--- config.mk ---
export PLATFORM = asap7
export DESIGN_NAME = comma_align_deser_flat
export DESIGN_NICKNAME = d
export VERILOG_FILES = /design/src/rtl/comma_align_deser_if.sv /design/src/rtl/comma_align_deser.sv /design/src/flat_wrapper.sv
export SDC_FILE = /design/constraint.sdc
export NUM_CORES = 1
export LEC_CHECK = 0
export ABC_AREA = 1
export BUFFER_PORTS_ARGS = -buffer_cell BUFx2_ASAP7_75t_R
export CAP_MARGIN = 20
export CORE_MARGIN = 2
export CORE_UTILIZATION = 55
export CORNER = BC
export DETAILED_ROUTE_END_ITERATION = 8
export HOLD_SLACK_MARGIN = 5.0
export PLACE_DENSITY = 0.77
export SETUP_SLACK_MARGIN = 10.0
export SLEW_MARGIN = 20
export SYNTH_ARGS = -nofsm -noshare
export SYNTH_HDL_FRONTEND = slang
export SYNTH_SLANG_ARGS = --single-unit
--- constraint.sdc ---
# times in ps, capacitances in fF
create_clock -name clock -period 590 [get_ports clock]
set_clock_uncertainty 10 [all_clocks]
set_input_delay 118 -clock clock [delete_from_list [all_inputs] [get_ports clock]]
set_output_delay 118 -clock clock [all_outputs]
set_load 10 [all_outputs]
--- src/rtl/comma_align_deser_if.sv ---
// Serial-in / aligned-symbol-out bundle for the comma aligner.
// The master drives the serial bit; the slave returns aligned symbols and lock status.
interface comma_align_deser_if;
  logic       serial_in;
  logic [9:0] sym_out;
  logic       sym_valid;
  logic       comma_det;
  logic       locked;

  modport master (
    output serial_in,
    input  sym_out,
    input  sym_valid,
    input  comma_det,
    input  locked
  );

  modport slave (
    input  serial_in,
    output sym_out,
    output sym_valid,
    output comma_det,
    output locked
  );
endinterface

--- src/rtl/comma_align_deser.sv ---
// 1-bit serial to 10-bit deserializer with K28.5 comma alignment.
// A hunt/sync/lock state machine acquires alignment and tolerates isolated bit slips while locked.
module comma_align_deser #(
  parameter int unsigned LOCK_CNT   = 3,
  parameter int unsigned UNLOCK_CNT = 4
) (
  input  logic                clock,
  input  logic                reset,
  comma_align_deser_if.slave  link
);

  localparam int unsigned CNT_MAX = (LOCK_CNT > UNLOCK_CNT) ? LOCK_CNT : UNLOCK_CNT;
  localparam int unsigned CNT_W   = $clog2(CNT_MAX + 1);
  localparam logic [CNT_W-1:0] LOCK_TH   = CNT_W'(LOCK_CNT);
  localparam logic [CNT_W-1:0] UNLOCK_TH = CNT_W'(UNLOCK_CNT);
  localparam logic [CNT_W-1:0] CNT_SAT   = CNT_W'(CNT_MAX);
  localparam logic [9:0] COMMA_NEG = 10'b0011111010;
  localparam logic [9:0] COMMA_POS = 10'b1100000101;

  typedef enum logic [1:0] {HUNT, SYNC, LOCKED} state_t;

  state_t           state_q, state_d;
  logic [9:0]       sr_q, sr_d;
  logic [3:0]       bit_cnt_q, bit_cnt_d;
  logic [CNT_W-1:0] good_q, good_d;
  logic [CNT_W-1:0] bad_q, bad_d;
  logic [9:0]       sym_q, sym_d;
  logic             valid_q, valid_d;
  logic             comma_q, comma_d;
  logic             comma_hit;
  logic             boundary;
  logic             emit;

  assign comma_hit = (sr_q == COMMA_NEG) || (sr_q == COMMA_POS);
  assign boundary  = (bit_cnt_q == 4'd9);

  always_comb begin
    state_d   = state_q;
    sr_d      = {sr_q[8:0], link.serial_in};
    bit_cnt_d = boundary ? 4'd0 : bit_cnt_q + 4'd1;
    good_d    = good_q;
    bad_d     = bad_q;
    emit      = 1'b0;

    case (state_q)
      HUNT: begin
        if (comma_hit) begin
          emit      = 1'b1;
          bit_cnt_d = 4'd0;
          good_d    = CNT_W'(1);
          state_d   = (LOCK_CNT <= 1) ? LOCKED : SYNC;
        end
      end
      SYNC: begin
        if (comma_hit && !boundary) begin
          emit      = 1'b1;
          bit_cnt_d = 4'd0;
          good_d    = CNT_W'(1);
        end else if (boundary) begin
          emit = 1'b1;
          if (comma_hit) begin
            good_d = (good_q == CNT_SAT) ? good_q : good_q + CNT_W'(1);
            if (good_d >= LOCK_TH) state_d = LOCKED;
          end
        end
      end
      LOCKED: begin
        if (boundary) begin
          emit = 1'b1;
          if (comma_hit) bad_d = '0;
        end else if (comma_hit) begin
          // Misaligned comma: keep the current cadence, only count it.
          bad_d = (bad_q == CNT_SAT) ? bad_q : bad_q + CNT_W'(1);
          if (bad_d >= UNLOCK_TH) begin
            state_d = HUNT;
            good_d  = '0;
            bad_d   = '0;
          end
        end
      end
      default: state_d = HUNT;
    endcase

    valid_d = emit;
    comma_d = emit & comma_hit;
    sym_d   = emit ? sr_q : sym_q;
  end

  always_ff @(posedge clock or negedge reset) begin
    if (!reset) begin
      state_q   <= HUNT;
      sr_q      <= '0;
      bit_cnt_q <= '0;
      good_q    <= '0;
      bad_q     <= '0;
      sym_q     <= '0;
      valid_q   <= 1'b0;
      comma_q   <= 1'b0;
    end else begin
      state_q   <= state_d;
      sr_q      <= sr_d;
      bit_cnt_q <= bit_cnt_d;
      good_q    <= good_d;
      bad_q     <= bad_d;
      sym_q     <= sym_d;
      valid_q   <= valid_d;
      comma_q   <= comma_d;
    end
  end

  assign link.sym_out   = sym_q;
  assign link.sym_valid = valid_q;
  assign link.comma_det = comma_q;
  assign link.locked    = (state_q == LOCKED);

endmodule

--- src/flat_wrapper.sv ---
// flat-port wrapper written by rule: the top's interface ports become plain ports
module comma_align_deser_flat 
#(
  parameter int unsigned LOCK_CNT   = 3,
  parameter int unsigned UNLOCK_CNT = 4
)
  (clock, reset, link_serial_in, link_sym_out, link_sym_valid, link_comma_det, link_locked);
  comma_align_deser_if link_i ();
  input  logic clock;
  input  logic reset;
  input wire logic [$bits(link_i.serial_in)-1:0] link_serial_in;
  output wire logic [$bits(link_i.sym_out)-1:0] link_sym_out;
  output wire logic [$bits(link_i.sym_valid)-1:0] link_sym_valid;
  output wire logic [$bits(link_i.comma_det)-1:0] link_comma_det;
  output wire logic [$bits(link_i.locked)-1:0] link_locked;
  assign link_i.serial_in = link_serial_in;
  assign link_sym_out = link_i.sym_out;
  assign link_sym_valid = link_i.sym_valid;
  assign link_comma_det = link_i.comma_det;
  assign link_locked = link_i.locked;
  comma_align_deser #(.LOCK_CNT(LOCK_CNT), .UNLOCK_CNT(UNLOCK_CNT)) u_core (.clock(clock), .reset(reset), .link(link_i));
endmodule
==> metrics.yaml, run 1 <==
synth:
  syn-cell-area_sq_um: 26.9
  ys_ff_latch: 33
  yosysWarnings: 1
  ys_types: 26
  syn_area_per_cell_sq_um: 0.145
  synth_cells: 185
  synth_seq_area_share: 0.465
timing:
  setup_viol: 0
  finalSetupTns_ps: 0
  worstMarginPinSlew_ps: 116
  maxSlewViolCount: 0
  hold_viol: 0
  max_freq_mhz: 3470
  rsz0062_at_grt: "no"
  fin_ws_ps: 302
  period_needed_ps: 288
  slew_headroom: 0.639
  min_period_over_period: 0.488
floorplan:
  initial_core_util: 0.577
  core_area_sq_um: 46.7
  die_w_um: 11.0
  fp.dieH_um: 11.0
  rows: 25
  die_area_sq_um: 121
  io_pins: 16
grt:
  grt_max_degree: 34
  grt_pass1_wl_um: 699
  grt.total_usage: 0.0440
  grt-ovfl-total: 0
  first_global_vias: 1510
route:
  routed_via_density: 5.59
  drtIter0Drc: 40
  drc_errors: 0
  wl_um: 408
  routedWlPerCell_um: 1.43
  ant_nets: 0
  num_vias: 1592
  drt-pass1-iter-count: 3
critical_path:
  cp_slowest_stage_delay_ps: 54
  worst-path-max-fanout: 6
  r2r_slack_ps: 345
  setup.worst_path.start_class: "flop"
  crit_path_end_kind: "output port"
  path_cells: "INVx2 > AND2x2 > BUFx2"
  timing.setup.critical_path_class: "flop to output port"
  cpMaxStageDelayCell: "DFFASRHQNx1"
  cp_data_arrival_time_ps: 160
  worstPathRequired_ps: 462
placed_design:
  post_dp_cell_area_sq_um: 30.3
  place_congestion: 0.542
  dp_hpwl_um: 328
  post-place-ws_ps: 345
  port_buffers: 15
run_status:
  status: "complete, no violations"
clock_tree:
  numCtsBuffers: 5
  clock-sinks: 33
  clk_pin_slew_worst_paths_ps: 22
  cts_buffer_depth: 2
  cts_setup_buffers: 0
  holdBufCountCts: 0
  clk_latency_ps: 37
  htree_levels: 2
  cts-resized-gates: 0
  clockRootBuffer: "BUFx2"
  cts_tree: "built"
final_layout:
  fin_nets: 238
  ff_latch_area_sq_um: 12.5
  synthToLayoutAreaGrowth_pct: 15.0
  drive_gt1_frac: 0.226
  fillers: 256
  final_area_sq_um: 30.9
  antenna_cells: 0
  multi_input_area_sq_um: 12.0
power:
  power_density_nw_per_um2: 6670
  peakVddDrop_mv: 1.13
  power_mw: 0.206
  p_leak_nw: 14.9
flow_run:
  maxCapViolCount: 0
min_path:
  min_path_type: "flop to flop"
## per-layer routing
layer	routed length, um	vias up	GRT usage
M4	29	15	0.0197
M2	160	886	0.0913
M7	0	-	0
M3	210	58	0.0910
M5	8	0	0.0115
M1	-	633	-
M6	0	0	0
## final cells by class
type / count / share of cell area
Inverter: 40 / 0.0598
Timing Repair Buffer: 15 / 0.0353
Tie cell: 33 / 0.0467
Clock inverter: 1 / 0.00283
Clock buffer: 6 / 0.0174
Multi-Input combinational cell: 107 / 0.386
Tap cell: 50 / 0.0471
Sequential cell: 33 / 0.404
## path summary, 6_finish.rpt
kind | startpoint | to | cells after the start
max | u_core.state_q[1] | link_locked | 3
max in group asynchronous | reset | u_core.bit_cnt_q[0] | 1
min reg2reg | u_core.link.sym_out[2] | u_core.link.sym_out[2] | 1
max reg2reg | u_core.bit_cnt_q[0] | u_core.link.sym_out[5] | 7
min | u_core.link.sym_out[2] | u_core.link.sym_out[2] | 1
min in group asynchronous | reset | u_core.good_q[2] | 1
## flip-flops by register name, indices dropped and copies added (netlist names)
name	flops
u_core.bad_q	2
u_core.state_q	2
u_core.link.sym_valid	1
u_core.link.comma_det	1
u_core.sr_q	10
u_core.bit_cnt_q	4
u_core.good_q	3
u_core.link.sym_out	10
## cell families after synthesis
kind of cell | share of synthesized area
XOR/XNOR | 0.0238
buffers and inverters | 0.0894
AND/OR/NAND/NOR | 0.242
flip-flops | 0.465
other | 0.00163
AO/OA/AOI/OAI | 0.178
## cell usage after synthesis, drive strengths merged
| master | number | area (sq um) |
|---|---|---|
| AND2 | 9 | 0.787 |
| OA21 | 1 | 0.102 |
| OR2 | 2 | 0.175 |
| NAND2 | 18 | 1.92 |
| NAND3 | 5 | 0.802 |
| TIEHI | 1 | 0.0437 |
| AND4 | 1 | 0.102 |
| BUF | 4 | 0.554 |
| XOR2 | 3 | 0.481 |
| AO21 | 4 | 0.350 |
| NOR2 | 17 | 1.66 |
| AND3 | 7 | 0.612 |
| OAI21 | 32 | 3.73 |
| AOI21 | 4 | 0.467 |
| XNOR2 | 1 | 0.160 |
| INV | 40 | 1.85 |
| OAI22 | 1 | 0.146 |
| NOR3 | 2 | 0.452 |
| DFFASRHQN | 33 | 12.5 |
## critical path: cells and delay by family, from the launching register on
| family | cells | cell delay, ps |
|---|---|---|
| flip-flops | 1 | 54 |
| buffers and inverters | 2 | 47 |
| AND/OR/NAND/NOR | 1 | 21 |
## per-stage QoR
stage,hold WS (ps),util,cells
after floorplan,26.8,-,217
after global placement,27.8,0.650,278
after detailed placement,28.2,0.650,278
after CTS,28.4,0.663,285
after global routing,29.4,0.663,285
final,28.5,0.663,285
## power by group
part	internal (mW)	leakage (nW)	switching, mW
registers	0.0761	3.61	0.0112
clock network	0.0201	0.435	0.0289
logic	0.0251	10.8	0.0449
## layout by cell type (no fill, tap or decap), drive strengths merged
cell type	n
INV	41
DFFASRHQN	33
TIEHI	33
OAI21	32
BUF	21
NAND2	18
NOR2	17
AND2	9
AND3	7
NAND3	5
AOI21	4
AO21	4
XOR2	3
OR2	2
NOR3	2
AND4	1
OA21	1
XNOR2	1
OAI22	1
No activity file was read; power rests on OpenSTA's default activity.
==> run 2, diff against run 1 <==
CORE_UTILIZATION = 54   (was 55)
PLACE_DENSITY = 0.79   (was 0.77)
clock period = 230 ps   (was 590 ps; I/O delays follow)
==> run 2 against run 1 <==
  * Sequential cell count is the same
  * Via count grew 1.9%
  * Final cell count grew 2.5%
  * Power grew to 2.6 times the previous value
  * Hold slack lost 22 ps
  * Sequential power grew to 2.6 times the previous value
  * Largest cell class unchanged
  * Combinational power grew to 2.6 times the previous value
  * Critical endpoint unchanged
  * Clock power grew to 2.7 times the previous value
==> metrics.yaml, run 2 (same netlist as run 1, synthesis figures left out) <==
run_status:
  status: "complete, no violations"  # unchanged
floorplan:
  core_area_sq_um: 47.0  # was 46.7 sq um
  initial_core_util: 0.572  # was 0.577
  die_w_um: 11.1  # was 11.0 um
  io_pins: 16  # unchanged
  die_area_sq_um: 122  # was 121 sq um
  fp.dieH_um: 11.1  # was 11.0 um
  rows: 25  # unchanged
clock_tree:
  clk_latency_ps: 37  # about the same
  htree_levels: 2  # unchanged
  clk_pin_slew_worst_paths_ps: 23  # was 22 ps
  cts_tree: "built"  # unchanged
  cts_buffer_depth: 2  # unchanged
  cts-resized-gates: 0  # unchanged
  numCtsBuffers: 5  # unchanged
  clock-sinks: 33  # unchanged
  clockRootBuffer: "BUFx2"  # unchanged
grt:
  grt_pass1_wl_um: 684  # was 699 um
  grt_max_degree: 34  # unchanged
  grt-ovfl-total: 0  # unchanged
  grt.total_usage: 0.0430  # was 0.0440
  first_global_vias: 1502  # was 1510
power:
  peakVddDrop_mv: 3.58  # was 1.13 mV
  p_leak_nw: 15.5  # was 14.9 nW
  power_density_nw_per_um2: 16900  # was 6670 nW/um^2
route:
  m2Wirelength_um: 140  # was 160 um
  wl_m4_um: 36  # was 29 um
  drt-pass1-iter-count: 2  # was 3
  drc_errors: 0  # unchanged
  wl_m3_um: 217  # was 210 um
  num_vias: 1622  # was 1592
  routed_via_density: 5.55  # was 5.59
  wl_um: 402  # was 408 um
  ant_nets: 0  # unchanged
  routedWlPerCell_um: 1.38  # was 1.43 um
  drtIter0Drc: 29  # was 40
timing:
  maxSlewViolCount: 0  # unchanged
  fin_ws_ps: 22.0  # was 302 ps
  max_freq_mhz: 4810
  period_needed_ps: 208
  finalSetupTns_ps: 0  # unchanged
  worstMarginPinSlew_ps: 109  # was 116 ps
  whs_ps: 6.84  # was 28.5 ps
  min_period_over_period: 0.904
  rsz0062_at_grt: "no"  # unchanged
  slew_headroom: 0.660  # was 0.639
  setup_viol: 0  # unchanged
  hold_viol: 0  # unchanged
placed_design:
  place_congestion: 0.532  # was 0.542
  port_buffers: 15  # unchanged
  post-place-cells: 280  # was 278
  dp_hpwl_um: 318  # was 328 um
  post-place-ws_ps: 32.0  # was 345 ps
final_layout:
  multi_input_area_sq_um: 12.0  # unchanged
  fin_nets: 244  # was 238
  fillers: 275  # was 256
  antenna_cells: 0  # unchanged
  final_cell_mix: "INVx1 (35), DFFASRHQNx1 (33), TIEHIx1 (33)"  # unchanged
  layout_commonest_cell: "INVx1"  # unchanged
  ff_latch_area_sq_um: 12.5  # unchanged
  final_cells: 292  # was 285
  drive_gt1_frac: 0.248  # was 0.226
  synthToLayoutAreaGrowth_pct: 17.1  # was 15.0%
critical_path:
  cp_slowest_stage_delay_ps: 61  # was 54 ps
  path_cells: "AND2x2 > BUFx2"  # was INVx2 > AND2x2 > BUFx2
  crit_path_end_kind: "output port"  # unchanged
  cp_data_arrival_time_ps: 152  # was 160 ps
  worstReg2RegStart: "u_core.sr_q[5]"  # was u_core.bit_cnt_q[0]
  timing.setup.critical_path_class: "flop to output port"  # unchanged
  setup.worst_path.start_class: "flop"  # unchanged
  cp_top_family: "flip-flops"  # unchanged
  worstPathRequired_ps: 174  # was 462 ps
  crit_buf_inv: 1  # was 2
  cpMaxStageDelayCell: "DFFASRHQNx1"  # unchanged
  crit_start: "u_core.state_q[0]"  # was u_core.state_q[1]
  worst-path-max-fanout: 5  # was 6
min_path:
  hp-start: "link_serial_in"  # was u_core.link.sym_out[2]
  min_path_type: "input port to flop"  # was flop to flop
flow_run:
  maxCapViolCount: 0  # unchanged
[run 2: cell count changes in the layout (fill, tap and decap cells not counted)]
cell	before	now
BUFx2	20	22
BUFx3	0	5
INVx3	0	1
INVx4	2	1
[run 2: per-layer routing]
metal	vias up	share of wire	GRT usage
M1	647	-	-
M2	879	0.35	0.0843
M3	74	0.54	0.0938
M4	22	0.090	0.0199
M5	0	0.020	0.00972
M6	0	0	0
M7	-	0	0
[run 2: area by class of cell]
cell class	instances	share of cell area
flip-flops and latches	33	0.397
multi-input cells	107	0.379
inverters	40	0.0588
repair buffers	21	0.0509
well taps	50	0.0463
tie cells	33	0.0458
clock buffers	7	0.0194
clock inverters	1	0.00231
[run 2: per-stage QoR]
stage	total power, mW	util	cell area, sq um
after floorplan	0.380	-	28.3
after global placement	0.408	0.648	30.5
after detailed placement	0.410	0.648	30.5
after CTS	0.537	0.664	31.2
after global routing	0.552	0.670	31.5
final	0.534	0.670	31.5
[run 2: timing repair]
action	in CTS	in global routing
hold endpoints to repair	1	0
hold buffers	1	0
endpoints found under the setup margin	0	1
setup buffers	0	3
[run 2: power breakdown]
group	switching, mW	leakage [nW]	internal, mW
registers	0.0281	3.61	0.195
logic	0.115	11.4	0.0649
clock network	0.0737	0.462	0.0566
[run 2: final timing paths]
kind | to | slack [ps] | depth (start not counted)
min in group asynchronous | u_core.link.sym_out[4] | 14 | 1
max | link_locked | 22 | 2
max reg2reg | u_core.link.sym_out[8] | 26 | 7
max in group asynchronous | u_core.state_q[0] | 172 | 1
min | u_core.sr_q[0] | 7 | 2
min reg2reg | u_core.link.sym_out[1] | 28 | 1
==> run 3, diff against run 2 <==
CORE_UTILIZATION = 40   (was 54)
PLACE_DENSITY = default   (was 0.79)
PLACE_DENSITY_LB_ADDON = 0.25   (was default)
==> run 3 against run 2 <==
  * First-iteration DRC count decreased by 17%
  * Core utilization decreased by 17 points
  * Die area increased by 22%
  * Fmax increased by 1.1%
  * Routed wire length increased by 1.0%
  * Worst setup slack improved by 2.2 ps
  * Hold slack improved by 7.6 ps
  * Largest cell class unchanged
  * Largest power group unchanged
==> metrics.yaml, run 3 (same netlist as run 1, synthesis figures left out) <==
run_status:
  status: "complete, no violations"  # unchanged
clock_tree:
  cts_buffer_depth: 2  # unchanged
  cts_tree: "built"  # unchanged
  clockRootBuffer: "BUFx2"  # unchanged
  clk_pin_slew_worst_paths_ps: 25  # was 23 ps
  htree_levels: 2  # unchanged
  clk_latency_ps: 38  # was 37 ps
  numCtsBuffers: 5  # unchanged
  clock-sinks: 33  # unchanged
timing:
  min_period_over_period: 0.895  # was 0.904
  max_freq_mhz: 4860  # was 4810 MHz
  slew_headroom: 0.670  # was 0.660
  finalSetupTns_ps: 0  # unchanged
  whs_ps: 14.4  # was 6.84 ps
  worstMarginPinSlew_ps: 106  # was 109 ps
  rsz0062_at_grt: "no"  # unchanged
  maxSlewViolCount: 0  # unchanged
  setup_viol: 0  # unchanged
  hold_viol: 0  # unchanged
  period_needed_ps: 206  # was 208 ps
placed_design:
  place_congestion: 0.543  # was 0.532
  port_buffers: 15  # unchanged
  dp_hpwl_um: 316  # was 318 um
final_layout:
  final_cell_mix: "INVx1 (35), DFFASRHQNx1 (33), TIEHIx1 (33)"  # unchanged
  antenna_cells: 0  # unchanged
  synthToLayoutAreaGrowth_pct: 18.2  # was 17.1%
  ff_latch_area_sq_um: 12.5  # unchanged
  drive_gt1_frac: 0.251  # was 0.248
  multi_input_area_sq_um: 12.0  # unchanged
  fin_nets: 245  # was 244
  layout_commonest_cell: "INVx1"  # unchanged
  fillers: 359  # was 275
floorplan:
  core_area_sq_um: 63.4  # was 47.0 sq um
  die_area_sq_um: 149  # was 122 sq um
  initial_core_util: 0.424  # was 0.572
  rows: 29  # was 25
  die_w_um: 12.2  # was 11.1 um
  io_pins: 16  # unchanged
  fp.dieH_um: 12.2  # was 11.1 um
grt:
  grt.total_usage: 0.0363  # was 0.0430
  first_global_vias: 1535  # was 1502
  grt-ovfl-total: 0  # unchanged
  grt_pass1_wl_um: 713  # was 684 um
  grt_max_degree: 34  # unchanged
flow_run:
  maxCapViolCount: 0  # unchanged
power:
  peakVddDrop_mv: 3.14  # was 3.58 mV
  power_density_nw_per_um2: 16800  # was 16900 nW/um^2
  p_leak_nw: 15.5  # about the same
  power_mw: 0.535  # was 0.534 mW
min_path:
  min_path_type: "input port to async pin"  # was input port to flop
critical_path:
  timing.setup.critical_path_class: "flop to output port"  # unchanged
  worstPathRequired_ps: 174  # about the same
  cp_data_arrival_time_ps: 150  # was 152 ps
  setup.worst_path.start_class: "flop"  # unchanged
  worst-path-max-fanout: 3  # was 5
  crit_path_end_kind: "output port"  # unchanged
route:
  num_vias: 1590  # was 1622
  drc_errors: 0  # unchanged
  ant_nets: 0  # unchanged
  drt-pass1-iter-count: 3  # was 2
  routedWlPerCell_um: 1.35  # was 1.38 um
  wl_um: 406  # was 402 um
  drtIter0Drc: 24  # was 29
  routed_via_density: 5.28  # was 5.55
run 3: changes by cell type in the layout (fill, tap and decap cells not counted):
| cell | previous run | this run |
|---|---|---|
| BUFx2 | 22 | 23 |
run 3: routing by layer:
metal,GRT usage,vias up,wire length (um)
M1,-,648,-
M2,0.0769,879,161
M3,0.0724,50,207
M4,0.0175,13,27
M5,0.00981,0,10
M6,0,0,0
M7,0,-,0
run 3: report_power, final:
part	internal, mW	leakage, nW	switching (mW)
Clock	0.0566	0.462	0.0741
Sequential	0.195	3.61	0.0273
Combinational	0.0658	11.4	0.116
Total	0.318	15.5	0.217
run 3: worst max-delay path: stages (launching register included):
cell and delay (ps):
DFFASRHQNx1 54, INVx2 12, AND2x2 19, BUFx2 27
run 3: stage by stage:
step / worst slack [ps] / util / cells / instance area [sq um]
floorplan: 34.1 / - / 217 / 28.3
global placement: 33.1 / 0.486 / 289 / 30.8
detailed placement: 32.0 / 0.486 / 289 / 30.8
CTS: 11.2 / 0.498 / 298 / 31.6
global route: 18.7 / 0.502 / 301 / 31.8
finish: 24.2 / 0.502 / 301 / 31.8
run 3: area by class of cell:
| class | count | area share |
|---|---|---|
| Sequential cell | 33 | 0.393 |
| Multi-Input combinational cell | 107 | 0.376 |
| Inverter | 40 | 0.0582 |
| Tap cell | 58 | 0.0532 |
| Timing Repair Buffer | 22 | 0.0527 |
| Tie cell | 33 | 0.0454 |
| Clock buffer | 7 | 0.0192 |
| Clock inverter | 1 | 0.00229 |
run 3: path summary, 6_finish.rpt:
path,startpoint,end,slack [ps],cells after the start
max,u_core.state_q[1],link_locked,24,3
min,reset,u_core.link.sym_out[9],14,1
max reg2reg,u_core.sr_q[5],u_core.link.sym_out[0],27,7
min reg2reg,u_core.link.sym_out[4],u_core.link.sym_out[4],29,1
max in group asynchronous,reset,u_core.link.sym_out[2],175,1
min in group clock,link_serial_in,u_core.sr_q[0],18,3
run 3: repair_timing:
item / in CTS / in global routing
endpoints found under the hold margin: 1 / 1
setup buffers: 0 / 2
gates resized for setup: 0 / 0
hold buffers: 1 / 1
setup endpoints to repair: 0 / 1
